## src/rtl/fifo_rd_ctrl_pkg.sv

```systemverilog
// Shared helpers for the async FIFO pointer logic (read and write controllers).
// bin2gray / gray2bin work on a 32-bit container. Zero-extended narrower
// pointers convert correctly; callers cast the result back to pointer width.
package fifo_rd_ctrl_pkg;

    localparam int unsigned FN_W = 32;

    // Binary to reflected Gray code.
    function automatic logic [FN_W-1:0] bin2gray(input logic [FN_W-1:0] b);
        return b ^ (b >> 1);
    endfunction

    // Gray to binary: each binary bit is the XOR of all Gray bits at or above it.
    function automatic logic [FN_W-1:0] gray2bin(input logic [FN_W-1:0] g);
        logic [FN_W-1:0] b;
        b = g;
        for (int i = 1; i < int'(FN_W); i++) begin
            b = b ^ (g >> i);
        end
        return b;
    endfunction

endpackage

```

## src/rtl/fifo_rd_ctrl_if.sv

```systemverilog
// First-word-fall-through output stream of the FIFO read side.
//   m_data  : output data word
//   m_valid : m_data holds a word
//   m_ready : consumer accepts m_data this cycle
interface fifo_rd_ctrl_if #(
    parameter int unsigned WIDTH = 8
);
    logic [WIDTH-1:0] m_data;
    logic             m_valid;
    logic             m_ready;

    modport master (output m_data, output m_valid, input m_ready);
    modport slave  (input m_data, input m_valid, output m_ready);
endinterface

```

## src/rtl/fifo_rd_ctrl_sync_2ff.sv

```systemverilog
// Two-flop synchronizer for a Gray-coded pointer crossing clock domains.
//   clk, rst_n : destination clock, async active-low reset (clears to 0)
//   i_d        : source-domain registered value
//   o_q        : synchronized value (second stage)
module fifo_rd_ctrl_sync_2ff #(
    parameter int unsigned W = 1
) (
    input  logic         clk,
    input  logic         rst_n,
    input  logic [W-1:0] i_d,
    output logic [W-1:0] o_q
);

    logic [W-1:0] r_q1;
    logic [W-1:0] r_q2;

    always_ff @(posedge clk or negedge rst_n) begin
        if (!rst_n) begin
            r_q1 <= '0;
            r_q2 <= '0;
        end else begin
            r_q1 <= i_d;
            r_q2 <= r_q1;
        end
    end

    assign o_q = r_q2;

endmodule

```

## src/rtl/fifo_rd_ctrl.sv

```systemverilog
// Read-domain controller of the async FIFO.
// Owns the read pointer (binary + Gray), synchronizes the write Gray pointer,
// produces empty / almost_empty / rd_level and feeds a FWFT output register.
//   r_clk, r_rst_n  : read clock, async active-low reset
//   wptr_gray_async : write Gray pointer (unsynchronized)
//   rptr_gray       : registered read Gray pointer to the write domain
//   raddr, rd_rq    : fifo_mem read address / read request (rd_rq = pop)
//   empty           : registered empty flag, also to fifo_mem
//   rdata_mem       : fifo_mem read data
//   m_if            : output stream (m_data / m_valid / m_ready)
//   rd_level        : words in memory, excluding the output register
//   almost_empty    : rd_level <= AE_THRESH
module fifo_rd_ctrl
    import fifo_rd_ctrl_pkg::*;
#(
    parameter  int unsigned WIDTH     = 8,
    parameter  int unsigned DEPTH     = 16,
    parameter  int unsigned AE_THRESH = 2,
    localparam int unsigned ADDR_W    = $clog2(DEPTH)
) (
    input  logic                r_clk,
    input  logic                r_rst_n,
    input  logic [ADDR_W:0]     wptr_gray_async,
    output logic [ADDR_W:0]     rptr_gray,
    output logic [ADDR_W-1:0]   raddr,
    output logic                rd_rq,
    output logic                empty,
    input  logic [WIDTH-1:0]    rdata_mem,
    fifo_rd_ctrl_if.master      m_if,
    output logic [ADDR_W:0]     rd_level,
    output logic                almost_empty
);

    localparam int unsigned PTR_W = ADDR_W + 1;

    typedef logic [PTR_W-1:0] ptr_t;

    // Registered state
    ptr_t             r_rptr_bin;
    ptr_t             r_rptr_gray;
    ptr_t             r_level;
    logic             r_empty;
    logic             r_ae;
    logic             r_m_valid;
    logic [WIDTH-1:0] r_m_data;

    // Combinational next-state
    ptr_t             w_wq2;
    ptr_t             w_wbin_s;
    ptr_t             w_rptr_nxt;
    ptr_t             w_rptr_gray_nxt;
    ptr_t             w_level_nxt;
    logic             w_pop;
    logic             w_empty_nxt;
    logic             w_ae_nxt;
    logic             w_m_valid_nxt;
    logic [WIDTH-1:0] w_m_data_nxt;

    // Bring the write Gray pointer into the read domain.
    fifo_rd_ctrl_sync_2ff #(
        .W (PTR_W)
    ) u_wptr_sync (
        .clk   (r_clk),
        .rst_n (r_rst_n),
        .i_d   (wptr_gray_async),
        .o_q   (w_wq2)
    );

    // Pop decision, pointer advance, flags and output-register next state.
    always_comb begin
        w_wbin_s        = PTR_W'(gray2bin(FN_W'(w_wq2)));
        w_pop           = 1'b0;
        w_rptr_nxt      = r_rptr_bin;
        w_rptr_gray_nxt = r_rptr_gray;
        w_level_nxt     = r_level;
        w_empty_nxt     = r_empty;
        w_ae_nxt        = r_ae;
        w_m_valid_nxt   = r_m_valid;
        w_m_data_nxt    = r_m_data;

        // Fetch a new word whenever the output register is free or being drained.
        w_pop = !r_empty && (!r_m_valid || m_if.m_ready);

        w_rptr_nxt      = r_rptr_bin + PTR_W'(w_pop);
        w_rptr_gray_nxt = PTR_W'(bin2gray(FN_W'(w_rptr_nxt)));

        // The wrap bit makes the Gray compare exact across laps.
        w_empty_nxt = (w_rptr_gray_nxt == w_wq2);
        w_level_nxt = w_wbin_s - w_rptr_nxt;
        w_ae_nxt    = (w_level_nxt <= PTR_W'(AE_THRESH));

        if (w_pop) begin
            w_m_valid_nxt = 1'b1;
            w_m_data_nxt  = rdata_mem;
        end else if (r_m_valid && m_if.m_ready) begin
            w_m_valid_nxt = 1'b0;
        end
    end

    // State registers.
    always_ff @(posedge r_clk or negedge r_rst_n) begin
        if (!r_rst_n) begin
            r_rptr_bin  <= '0;
            r_rptr_gray <= '0;
            r_level     <= '0;
            r_empty     <= 1'b1;
            r_ae        <= 1'b1;
            r_m_valid   <= 1'b0;
            r_m_data    <= '0;
        end else begin
            r_rptr_bin  <= w_rptr_nxt;
            r_rptr_gray <= w_rptr_gray_nxt;
            r_level     <= w_level_nxt;
            r_empty     <= w_empty_nxt;
            r_ae        <= w_ae_nxt;
            r_m_valid   <= w_m_valid_nxt;
            r_m_data    <= w_m_data_nxt;
        end
    end

    assign rptr_gray    = r_rptr_gray;
    assign raddr        = r_rptr_bin[ADDR_W-1:0];
    assign rd_rq        = w_pop;
    assign empty        = r_empty;
    assign rd_level     = r_level;
    assign almost_empty = r_ae;
    assign m_if.m_data  = r_m_data;
    assign m_if.m_valid = r_m_valid;

endmodule

```

## src/flat_wrapper.sv

```systemverilog
// flat-port wrapper written by rule: the top's interface ports become plain ports
module fifo_rd_ctrl_flat import fifo_rd_ctrl_pkg::*;
#(
    parameter  int unsigned WIDTH     = 8,
    parameter  int unsigned DEPTH     = 16,
    parameter  int unsigned AE_THRESH = 2,
    localparam int unsigned ADDR_W    = $clog2(DEPTH)
)
  (r_clk, r_rst_n, wptr_gray_async, rptr_gray, raddr, rd_rq, empty, rdata_mem, rd_level, almost_empty, m_if_m_data, m_if_m_valid, m_if_m_ready);
  fifo_rd_ctrl_if #(.WIDTH(WIDTH)) m_if_i ();
  input  logic r_clk;
  input  logic r_rst_n;
  input  logic [ADDR_W:0] wptr_gray_async;
  output logic [ADDR_W:0] rptr_gray;
  output logic [ADDR_W-1:0] raddr;
  output logic rd_rq;
  output logic empty;
  input  logic [WIDTH-1:0] rdata_mem;
  output logic [ADDR_W:0] rd_level;
  output logic almost_empty;
  output wire logic [$bits(m_if_i.m_data)-1:0] m_if_m_data;
  output wire logic [$bits(m_if_i.m_valid)-1:0] m_if_m_valid;
  input wire logic [$bits(m_if_i.m_ready)-1:0] m_if_m_ready;
  assign m_if_m_data = m_if_i.m_data;
  assign m_if_m_valid = m_if_i.m_valid;
  assign m_if_i.m_ready = m_if_m_ready;
  fifo_rd_ctrl #(.WIDTH(WIDTH), .DEPTH(DEPTH), .AE_THRESH(AE_THRESH)) u_core (.r_clk(r_clk), .r_rst_n(r_rst_n), .wptr_gray_async(wptr_gray_async), .rptr_gray(rptr_gray), .raddr(raddr), .rd_rq(rd_rq), .empty(empty), .rdata_mem(rdata_mem), .m_if(m_if_i), .rd_level(rd_level), .almost_empty(almost_empty));
endmodule
```

## config.mk

```make
export PLATFORM = ihp-sg13g2
export DESIGN_NAME = fifo_rd_ctrl_flat
export DESIGN_NICKNAME = d
export VERILOG_FILES = /design/src/rtl/fifo_rd_ctrl_pkg.sv /design/src/rtl/fifo_rd_ctrl_if.sv /design/src/rtl/fifo_rd_ctrl_sync_2ff.sv /design/src/rtl/fifo_rd_ctrl.sv /design/src/flat_wrapper.sv
export SDC_FILE = /design/constraint.sdc
export NUM_CORES = 1
export LEC_CHECK = 0
export BUFFER_PORTS_ARGS = -buffer_cell sg13g2_buf_1
export CORE_MARGIN = 20
export CORE_UTILIZATION = 35
export CTS_CLUSTER_SIZE = 7
export DETAILED_ROUTE_END_ITERATION = 8
export GPL_ROUTABILITY_DRIVEN = 0
export PLACE_DENSITY_LB_ADDON = 0.25
export SLEW_MARGIN = 20
export SYNTH_ARGS = -nofsm -noshare
export SYNTH_HDL_FRONTEND = slang
export SYNTH_SLANG_ARGS = --single-unit
```

## constraint.sdc

```tcl
create_clock -name r_clk -period 3.75 [get_ports r_clk]
set_input_delay 0.375 -clock r_clk [delete_from_list [all_inputs] [get_ports r_clk]]
set_output_delay 0.375 -clock r_clk [all_outputs]
set_load 0.1 [all_outputs]
```

==> results of run 1 <==
through the flow:
stage	total power [mW]	setup slack [ns]	hold WS [ns]	area [um2]
2_1_floorplan	1.50	1.87	0.184	3520
3_3_place_gp	1.63	1.88	0.185	3720
3_5_place_dp	1.63	1.83	0.184	3720
4_1_cts	1.81	1.89	0.195	3880
5_1_grt	1.89	1.73	0.195	3880
6_report	1.79	1.90	0.194	3880
layout by cell type, fill, tap and decap left out, drive strengths merged:
cell type	n
dfrbpq	35
a221oi	1
xor2	5
or2	1
a22oi	3
inv	14
nor2b	7
nand3b	2
nand3	5
nand4	4
nand2	14
a21o	7
buf	65
mux2	15
xnor2	24
and2	5
nor3	7
nor4	4
nand2b	4
o21ai	10
and4	1
nor2	7
a21oi	7
and3	1
layout make-up:
type / count / area [um2] / share of cell area [%]
repair buffers: 56 / 406 / 10.5
inverters: 9 / 50.8 / 1.31
multi-input cells: 134 / 1550 / 39.9
clock inverters: 5 / 27.2 / 0.702
clock buffers: 9 / 131 / 3.37
flip-flops and latches: 35 / 1710 / 44.2
logic make-up after synthesis:
group                     Yosys count  synth area share (%)
and+or+nand+nor                    62                  15.9
DFF                                35                  48.7
xor gates and xnor gates           29                  12.0
AOI/OAI and AO/OA                  28                  8.25
buffers and inverters              22                  7.27
muxes                              15                  7.84
routing by layer:
| metal | GRT usage (%) | vias up | share of wire [%] |
|---|---|---|---|
| Metal2 | 10.5 | 626 | 54 |
| Metal4 | 0 | 0 | 0.72 |
| Metal1 | - | 782 | - |
| Metal3 | 6.91 | 12 | 46 |
| Metal5 | 0 | - | 0 |
power by group:
| group | internal, mW | total [mW] | switching, mW |
|---|---|---|---|
| sequential | 0.665 | 0.712 | 0.0463 |
| combinational | 0.252 | 0.903 | 0.651 |
| clock | 0.0917 | 0.177 | 0.0846 |
sequential cells by signal, summed over array words and instances (netlist names), 4 cells and up:
register and cells:
u_core.rptr_gray 4, u_core.u_wptr_sync.o_q 5, u_core.u_wptr_sync.r_q1 5, u_core.rd_level 5
u_core.r_rptr_bin 5, u_core.m_if.m_data 8
how the worst max path moves through the flow:
stage	cells past startpoint	startpoint	slack, ns	end
after global placement	9	m_if_m_ready	1.88	u_core.almost_empty$_DFF_PN1_
after floorplan	9	u_core.m_if.m_valid$_DFFE_PN0P_	1.87	u_core.empty$_DFF_PN1_
after CTS	7	u_core.r_rptr_bin[0]$_DFF_PN0_	1.89	u_core.almost_empty$_DFF_PN1_
after detailed placement	8	m_if_m_ready	1.83	u_core.almost_empty$_DFF_PN1_
final	7	u_core.r_rptr_bin[0]$_DFF_PN0_	1.90	u_core.almost_empty$_DFF_PN1_
after global routing	7	u_core.r_rptr_bin[0]$_DFF_PN0_	1.73	u_core.almost_empty$_DFF_PN1_
==> summary.md, run 1 <==
| Metric | Value |
|---|---|
| Worst hold path class | `reg -> reg` |
| DR DRC count | `0` |
| Outcome | `completed` |
| Worst Tran Pin Value | `0.448 ns` |
| Core ar. | `between 0.009 and 0.01 mm2` |
| Vias per cell | `about 5.7` |
| Hold Vio Cnt, Final | `0` |
| Relative slew slack | `82.1%` |
| Pwr/cell area | `about 460 mW/mm2` |
| # Max-Cap Violations | `0` |
| Syn avg cell area | `between 15 and 20 um2` |
| Max rail drop VDD | `0.00677 V` |
| Largest net degree at the start of global routing | `9` |
| Synth top area share | `48.7%` |
| Metal4 wire len | `between 40 and 50 um` |
| Non-filler cells, final | `248` |
| Setup Buffers After CTS | `0` |
| Via count | `approximately 1400` |
| Crit start category | `flop` |
| Worst-path clk slew | `about 0.040 ns` |
| Hold Buf Count CTS | `0` |
| Mapped Area | `0.00352 mm2` |
| CP dominant cell by count | `nor4_1` |
| GR Overflow Total | `0` |
| Crit-path cells | `and2_1 > nand4_1 > xor2_1 > inv_1 > nor4_1 > nor4_1 > a21o_1` |
| Tap Count | `0` |
| Layout cell share with drive strength beyond 1 | `5.24%` |
| PortBufs | `41` |
| Max-slew violations | `0` |
| Area Growth Syn to Fin | `10.2%` |
| Critical-path cell with the highest stage delay | `nand4_1` |
| Final WL | `roughly 5700 um` |
| Netlist cell types | `30` |
| Setup violators final | `0` |
| Leak pwr | `~360 nW` |
| R2r endpoint | `u_core.almost_empty$_DFF_PN1_` |
| Reg-to-Reg Start | `u_core.r_rptr_bin[0]$_DFF_PN0_` |
| IO Pins | `42` |
| CTS Buf Count | `9` |
| Worst Skew | `0.00202 ns` |
| ANT cells | `0` |
| # H-tree levels | `3` |
| Synth warn | `1` |
| Vias in the first global route | `around 1400` |
| Post-DRT Antenna Nets | `0` |
| Hpwl dp | `4470 um` |
| Seq cells post-synth | `35` |
| Flop2flop setup slack | `1.90 ns` |
| Tmin final | `approximately 1.8 ns` |
| DIE WIDTH | `140 um` |
| Mapped Cells | `191` |
| Metal2 wire length | `3040 um` |
| Global Route Usage Sum | `4.24%` |
| Nets | `~260` |
| TritonCTS clock tree | `built` |
| Top_reg_cell synth | `dfrbpq_1` |
| Crit. End Element | `flop` |
| CP max stage delay | `about 0.4 ns` |
| Kind of critical path | `reg -> reg` |
| Hold depth | `0` |
| Metal3 routed WL | `about 2600 um` |
| Initial antenna violation count | `0` |
| Worst path buffer plus inverter count | `1` |
| CP delay by family, top | `simple AND/OR/NAND/NOR gates` |
| RSZ-0062 raised after global routing | `false` |
| Die ar. | `between 0.015 and 0.02 mm2` |
| Area contributors post-synth | `dfrbpq_1 (49%), xnor2_1 (9.9%), mux2_1 (6.7%)` |
| Syn_nets | `207` |
| Fin crit share | `49.3%` |
| Hold path start | `u_core.u_wptr_sync.r_q1[3]$_DFF_PN0_` |
| Pre-antenna DRT Iters | `4` |
| CTS Root Cell | `buf_4` |
| Synth area leader | `dfrbpq_1` |
| Worst skew pair latency | `0.22 ns` |
| # rows | `25` |
| Top-count cell post-synth | `dfrbpq_1` |
| Post-synth top cells | `dfrbpq_1 (35), xnor2_1 (24), nand2_1 (14)` |
| CTS sink count | `35` |
| WHS Endpoint | `u_core.u_wptr_sync.o_q[3]$_DFF_PN0_` |
| Critical path data arrival time | `1.96 ns` |
| CP max FO | `8` |
| Layout fillers | `between 500 and 600` |
| Post-CTS sizing | `0` |
| Layout Utilization | `41.1%` |
| Die span in y | `140 um` |
| FF-to-FF path depth | `7` |
| Initial DRC Count | `45` |
| First-pass GRT wire length | `around 9100 um` |
| CP required | `just under 4 ns` |
| Final TNS setup | `0 ns` |
| FMAX | `0.541 GHz` |
| Clock tree buffer depth | `2` |
| DR WL/cell | `22.9 um` |
| Pins over their fanout limit | `0` |
| Placed cell count | `234` |
| Initial Util | `a little under two fifths` |
| Seq/Total Area, Yosys | `48.7%` |
Note: power is estimated with default switching activity, not from simulation.
==> inputs of run 2 (changes only) <==
- ABC_AREA: default -> 1
- clock period: 3.75 -> 1.7 ns (I/O delays scaled with it)
==> summary.md, run 2 <==
| Metric | Value |
|---|---|
| Syn_nets | `138 (-33%)` |
| Pre-antenna DRT Iters | `4 (unchanged)` |
| CP max stage delay | `0.21 ns (-0.19 ns)` |
| Top_reg_cell synth | `dfrbpq_1` |
| Final WS setup | `0.236 ns (-1.67 ns)` |
| Seq/Total Area, Yosys | `64.9% (+16 points)` |
| Fin Hold WS | `0.0290 ns (-0.165 ns)` |
| Die span in y | `127 um (-9.5%)` |
| Metal2 wire length | `2400 um (-21%)` |
| Worst Tran Pin Value | `0.452 ns (+0.00427 ns)` |
| Leak pwr | `269 nW (-26%)` |
| Core ar. | `0.00719 mm2 (-24%)` |
| Internal power | `2.08 mW (+110%)` |
| Tmin final | `1.46 ns (-0.384 ns)` |
| Worst skew pair latency | `0.22 ns (about the same)` |
| Relative slew slack | `82.0% (-0.17 points)` |
| DR DRC count | `0 (unchanged)` |
| Initial antenna violation count | `0 (unchanged)` |
| First-pass GRT wire length | `6550 um (-28%)` |
| Hold Vio Cnt, Final | `0 (unchanged)` |
| Initial Util | `36.8% (-0.52 points)` |
| Non-filler cells, final | `184 (-26%)` |
| Pwr/cell area | `1160 mW/mm2 (+150%)` |
| Post-synth top cells | `dfrbpq_1 (35), nand2_1 (17), inv_1 (16)` |
| Final WL | `4240 um (-25%)` |
| Commonest non-fill, non-tap cells in the layout | `buf_1 (46), dfrbpq_1 (35), inv_1 (21)` |
| TritonCTS clock tree | `built` |
| Placed cell count | `168 (-28%)` |
| Post-CTS sizing | `0 (unchanged)` |
| Layout Utilization | `43.9% (+2.8 points)` |
| Synth area leader | `dfrbpq_1` |
| Nets | `197 (-25%)` |
| CTS sink count | `35 (unchanged)` |
| Area Growth Syn to Fin | `19.3%` |
| PortBufs | `41 (unchanged)` |
| DR WL/cell | `23.0 um (+0.69%)` |
| Seq pwr share | `42.2% (+2.5 points)` |
| Setup violators final | `0 (unchanged)` |
| Max rail drop VDD | `0.00439 V (-35%)` |
| FF-to-FF path depth | `18 (+11)` |
| Mapped Cells | `122 (-36%)` |
| CP required | `1.81 ns (-2.05 ns)` |
| Crit start category | `flop` |
| Fin crit share | `86.1% (+37 points)` |
| # Max-Cap Violations | `0 (unchanged)` |
| IO Pins | `42 (unchanged)` |
| Combinational share of power | `47.3% (-3.1 points)` |
| Commonest non-fill, non-tap cell in the layout | `buf_1` |
| Total power | `3.67 mW (+100%)` |
| Metal4 wire len | `89 um (+120%)` |
| Clock Power Share | `10.5% (+0.6 points)` |
| FMAX | `0.683 GHz (+26%)` |
| Syn avg cell area | `21.7 um2 (+18%)` |
| Final TNS setup | `0 ns (unchanged)` |
| Area contributors post-synth | `dfrbpq_1 (65%), xnor2_1 (6.6%), mux2_2 (6.0%)` |
| GR Overflow Total | `0 (unchanged)` |
| Crit-path cells | `inv_1 > nand2_1 > nand2_2 > nand2_1 > nand2_2 > nand2_2 > nand2_1 > nand2_1 > nand3_1 > nand2_2 > nand2_2 > nand2_1 > nand2_2 > nand2_1 > nand2_1 > nand2_1 > nand2_2 > inv_1` |
| Worst Skew | `0.00423 ns (+0.00222 ns)` |
| Sw Ratio | `43.2% (-0.49 points)` |
| Hold depth | `1 (+1)` |
| Dpl cell area | `0.00296 mm2 (-20%)` |
| Reg-to-Reg Start | `u_core.u_wptr_sync.o_q[4]$_DFF_PN0_` |
| Clock tree buffer depth | `2 (unchanged)` |
| # H-tree levels | `3 (unchanged)` |
| Top-count cell post-synth | `dfrbpq_1` |
| Pins over their fanout limit | `0 (unchanged)` |
| # rows | `22 (-12%)` |
| Seq cells post-synth | `35 (unchanged)` |
| Global Route Usage Sum | `4.01% (-0.23 points)` |
| CP max FO | `3 (-5)` |
| Critical path data arrival time | `1.57 ns (-0.39 ns)` |
| Netlist cell types | `17 (-43%)` |
| Kind of critical path | `reg -> reg` |
| Max-slew violations | `0 (unchanged)` |
| Synth warn | `1 (unchanged)` |
| CP startpoint | `u_core.u_wptr_sync.o_q[4]$_DFF_PN0_` |
| Hpwl dp | `3480 um (-22%)` |
| Number of flip-flops in the largest register | `8 (unchanged)` |
| Metal3 routed WL | `1750 um (-32%)` |
| Layout fillers | `435 (-26%)` |
| Die ar. | `0.0161 mm2 (-18%)` |
| Crit. End Element | `flop` |
| Layout cell share with drive strength beyond 1 | `16.8% (+12 points)` |
| Place WS | `0.241 ns (-1.59 ns)` |
| Worst-path clk slew | `0.04 ns (about the same)` |
| Initial DRC Count | `16 (-64%)` |
| CTS Root Cell | `buf_4` |
| Hold path start | `wptr_gray_async[1]` |
| Mapped Area | `0.00264 mm2 (-25%)` |
| Tap Count | `0 (unchanged)` |
| Synth top area share | `64.9% (+16 points)` |
| Outcome | `completed` |
| Critical-path cell with the highest stage delay | `dfrbpq_1` |
| CP dominant cell by count | `nand2_1` |
| CTS Buf Count | `9 (unchanged)` |
| P_sw | `1.58 mW (+100%)` |
| DIE WIDTH | `127 um (-9.5%)` |
| ANT cells | `0 (unchanged)` |
| Largest net degree at the start of global routing | `9 (unchanged)` |
| Final instance area | `0.00315 mm2 (-19%)` |
| Post-DRT Antenna Nets | `0 (unchanged)` |
| RSZ-0062 raised after global routing | `false` |
| Via count | `945 (-33%)` |
| Vias per cell | `5.14 (-10%)` |
| Worst hold path class | `in -> reg` |
| Vias in the first global route | `1033 (-27%)` |
## run 2: cell types whose count changed in the layout (fill, tap and decap cells not counted), moves of 7 or more
cell,delta
mux2_1,-13
buf_1,-10
nor3_1,-7
o21ai_1,-10
inv_1,+8
nor2b_1,-7
nand2_2,+9
xnor2_1,-12
## run 2: path summary, 6_finish.rpt
path / to / slack [ns]
worst max-delay path: u_core.rd_level[4]$_DFF_PN0_ / 0.24
worst min-delay path: u_core.u_wptr_sync.r_q1[1]$_DFF_PN0_ / 0.03
worst max register to register: u_core.rd_level[4]$_DFF_PN0_ / 0.24
worst min register to register: u_core.u_wptr_sync.o_q[4]$_DFF_PN0_ / 0.19
max in group asynchronous: u_core.u_wptr_sync.o_q[1]$_DFF_PN0_ / 1.04
min in group asynchronous: u_core.r_rptr_bin[1]$_DFF_PN0_ / 0.27
## run 2: kinds of logic after synthesis
family          count (synthesis)  share of synthesized area (%)
simple gates                   39                           12.8
xor+xnor                       17                           9.34
buf+inv                        19                           5.01
compound gates                  4                           1.85
flops                          35                           64.9
mux                             8                           6.04
## run 2: power groups by stage
| stage | Clock (mW) | Combinational, mW | Sequential, mW |
|---|---|---|---|
| after floorplan | 0 | 0.668 | 2.36 |
| after CTS | 0.401 | 1.75 | 1.55 |
| final | 0.384 | 1.73 | 1.55 |
| after global routing | 0.434 | 1.83 | 1.57 |
| after global placement | 0 | 1.73 | 1.56 |
| after detailed placement | 0 | 1.75 | 1.56 |
## run 2: worst max-delay path, delay by kind of cell, from the launching register on
kind | cells | cell delay [ns]
simple gates | 16 | 1.08
buf+inv | 2 | 0.07
flops | 1 | 0.21
## run 2: cell type report
type,count,area [um2],area share [%]
Timing Repair Buffer,49,376,11.9
Inverter,18,109,3.45
Sequential cell,35,1710,54.4
Multi-Input combinational cell,68,795,25.2
Clock inverter,5,27.2,0.864
Clock buffer,9,131,4.15
## run 2: timing repair
item,in CTS,in global routing
hold endpoints to repair,0,2
hold buffers,0,2
setup buffers,0,0
## run 2: metal layers
layer	GRT usage (%)	part of all wire (%)	up-vias
Metal5	0	0	-
Metal4	0	2.1	0
Metal3	5.82	41	19
Metal2	10.9	57	401
Metal1	-	-	525
==> inputs of run 3 (changes only) <==
==> constraint.sdc (replaced) <==
create_clock -name r_clk -period 1.45 [get_ports r_clk]
set_input_delay 0.0725 -clock r_clk [delete_from_list [all_inputs] [get_ports r_clk]]
set_output_delay 0.0725 -clock r_clk [all_outputs]
set_load 0.1 [all_outputs]
==> summary.md, run 3 (synthesized netlist as in run 2, its figures left out) <==
| Metric | Value |
|---|---|
| Outcome | `completed` |
| Initial antenna violation count | `0 (unchanged)` |
| CTS sink count | `35 (unchanged)` |
| Final instance area | `0.00340 mm2 (+7.9%)` |
| Setup violators final | `0 (unchanged)` |
| Tmin final | `1.41 ns (-0.0515 ns)` |
| PortBufs | `41 (unchanged)` |
| DIE WIDTH | `127 um (unchanged)` |
| Non-filler cells, final | `207 (+13%)` |
| CP delay by family, top | `simple AND/OR/NAND/NOR gates` |
| Largest net degree at the start of global routing | `9 (unchanged)` |
| Max rail drop VDD | `0.00543 V (+24%)` |
| Initial DRC Count | `60 (+44)` |
| Post-DRT Antenna Nets | `0 (unchanged)` |
| CTS Buf Count | `9 (unchanged)` |
| Max-slew violations | `0 (unchanged)` |
| TritonCTS clock tree | `built` |
| Worst-path clk slew | `0.04 ns (about the same)` |
| Commonest non-fill, non-tap cell in the layout | `buf_1` |
| Commonest non-fill, non-tap cells in the layout | `buf_1 (64), dfrbpq_1 (29), inv_1 (19)` |
| # H-tree levels | `3 (unchanged)` |
| Worst hold path class | `in -> reg` |
| Pins over their fanout limit | `0 (unchanged)` |
| Layout cell share with drive strength beyond 1 | `24.2% (+7.3 points)` |
| Dpl cell area | `0.00300 mm2 (+1.2%)` |
| First-pass GRT wire length | `6700 um (+2.2%)` |
| Number of flip-flops in the largest register | `8 (unchanged)` |
| Place WS | `0.0268 ns (-0.215 ns)` |
| CP max FO | `3 (unchanged)` |
| GR Overflow Total | `0 (unchanged)` |
| Die span in y | `127 um (unchanged)` |
| # Max-Cap Violations | `0 (unchanged)` |
| Worst path buffer plus inverter count | `3 (+1)` |
| DR DRC count | `0 (unchanged)` |
| Final WS setup | `0.0376 ns (-0.198 ns)` |
| Initial Util | `36.8% (unchanged)` |
| Kind of critical path | `reg -> reg` |
| Tap Count | `0 (unchanged)` |
| Leak pwr | `256 nW (-5.1%)` |
| CTS Root Cell | `buf_4` |
| Final WL | `4450 um (+5.0%)` |
| Pre-antenna DRT Iters | `4 (unchanged)` |
| ANT cells | `0 (unchanged)` |
| Crit start category | `flop` |
| Hpwl dp | `3370 um (-3.2%)` |
| Vias per cell | `4.98 (-3.0%)` |
| Hold Vio Cnt, Final | `0 (unchanged)` |
| Metal3 routed WL | `1740 um (-0.46%)` |
| IO Pins | `42 (unchanged)` |
| CP required | `1.56 ns (-0.25 ns)` |
| Core ar. | `0.00719 mm2 (unchanged)` |
| DR WL/cell | `21.5 um (-6.6%)` |
| # rows | `22 (unchanged)` |
| Relative slew slack | `82.7% (+0.75 points)` |
| Fin crit share | `97.4% (+11 points)` |
| Layout fillers | `422 (-3.0%)` |
| Worst Tran Pin Value | `0.434 ns (-0.0188 ns)` |
| Critical-path cell with the highest stage delay | `dfrbpq_2` |
| Critical path data arrival time | `1.52 ns (-0.05 ns)` |
| Pwr/cell area | `1310 mW/mm2 (+12%)` |
| Die ar. | `0.0161 mm2 (unchanged)` |
| Worst skew pair latency | `0.22 ns (about the same)` |
| Vias in the first global route | `1091 (+5.6%)` |
| Total power | `4.45 mW (+21%)` |
| CP dominant cell by count | `nand2_2` |
| Area Growth Syn to Fin | `28.8%` |
| Metal4 wire len | `100 um (+12%)` |
| Placed cell count | `172 (+2.4%)` |
| FMAX | `0.708 GHz (+3.6%)` |
| Metal2 wire length | `2610 um (+8.8%)` |
| Crit. End Element | `flop` |
| Crit-path cells | `inv_4 > a21oi_2 > buf_1 > buf_1 > xor2_1 > nand3_1 > nand2_2 > nand2_2 > nand2_2 > nand2_2 > nand2_2 > nand3_1 > nand2_2 > nand2_2` |
| Global Route Usage Sum | `4.01% (unchanged)` |
| Worst Skew | `0.00408 ns (-0.000158 ns)` |
| Layout Utilization | `47.3% (+3.5 points)` |
| Via count | `1031 (+9.1%)` |
| Nets | `218 (+11%)` |
| Clock tree buffer depth | `2 (unchanged)` |
| CP max stage delay | `0.20 ns (about the same)` |
| RSZ-0062 raised after global routing | `true` |
==> run 3: changes by cell type in the layout (fill, tap and decap cells not counted), sizes merged <==
cell	change
dlygate4sd3	+3
buf	+20
==> run 3: per-stage QoR <==
stage                     hold slack (ns)  setup TNS [ns]
after floorplan                     0.105               0
after global placement              0.157               0
after detailed placement            0.157               0
after CTS                          0.0354               0
after global routing               0.0285          -0.112
final                              0.0468               0
==> run 3: area by class of cell <==
type	count	area (um2)	share of cell area [%]
Sequential cell	35	1730	50.7
Clock buffer	11	145	4.27
Inverter	18	112	3.31
Clock inverter	5	27.2	0.800
Multi-Input combinational cell	68	827	24.3
Timing Repair Buffer	70	564	16.6
==> run 3: worst reg2reg max path: stages (launching register included) <==
cell and delay (ns):
dfrbpq_2 0.20, inv_4 0.03, a21oi_2 0.08, buf_1 0.10, buf_1 0.08, xor2_1 0.17, nand3_1 0.16, nand2_2 0.07
nand2_2 0.07, nand2_2 0.04, nand2_2 0.06, nand2_2 0.05, nand3_1 0.10, nand2_2 0.06, nand2_2 0.04
==> run 3: timing repair <==
item                                    CTS  global route
hold buffers                              5             0
resized for setup                         0            15
endpoints found under the hold margin     5             0
endpoints found under the setup margin    0             4
setup buffers                             0            14
==> run 3: metal layers <==
layer | GRT usage [%] | vias up | part of all wire, %
Metal4 | 0 | 0 | 2.2
Metal2 | 10.8 | 441 | 59
Metal1 | - | 572 | -
Metal3 | 5.88 | 18 | 39
Metal5 | 0 | - | 0
==> run 3: worst paths after layout <==
kind / cells after the start / to / slack, ns / from
max in group asynchronous: 3 / u_core.m_if.m_data[1]$_DFFE_PN0P_ / 0.90 / r_rst_n
min in group asynchronous: 1 / u_core.rptr_gray[3]$_DFF_PN0_ / 0.11 / r_rst_n
min reg2reg: 0 / u_core.u_wptr_sync.o_q[2]$_DFF_PN0_ / 0.19 / u_core.u_wptr_sync.r_q1[2]$_DFF_PN0_
max: 14 / u_core.almost_empty$_DFF_PN1_ / 0.04 / u_core.empty$_DFF_PN1_
max reg2reg: 14 / u_core.almost_empty$_DFF_PN1_ / 0.04 / u_core.empty$_DFF_PN1_
min: 2 / u_core.m_if.m_data[6]$_DFFE_PN0P_ / 0.05 / rdata_mem[6]
==> run 3: report_power, final <==
group          switching (mW)  total, mW  internal (mW)
Sequential             0.0830       1.82           1.74
Combinational            1.61       2.15          0.546
Clock                   0.218      0.471          0.253
Total                    1.91       4.45           2.54
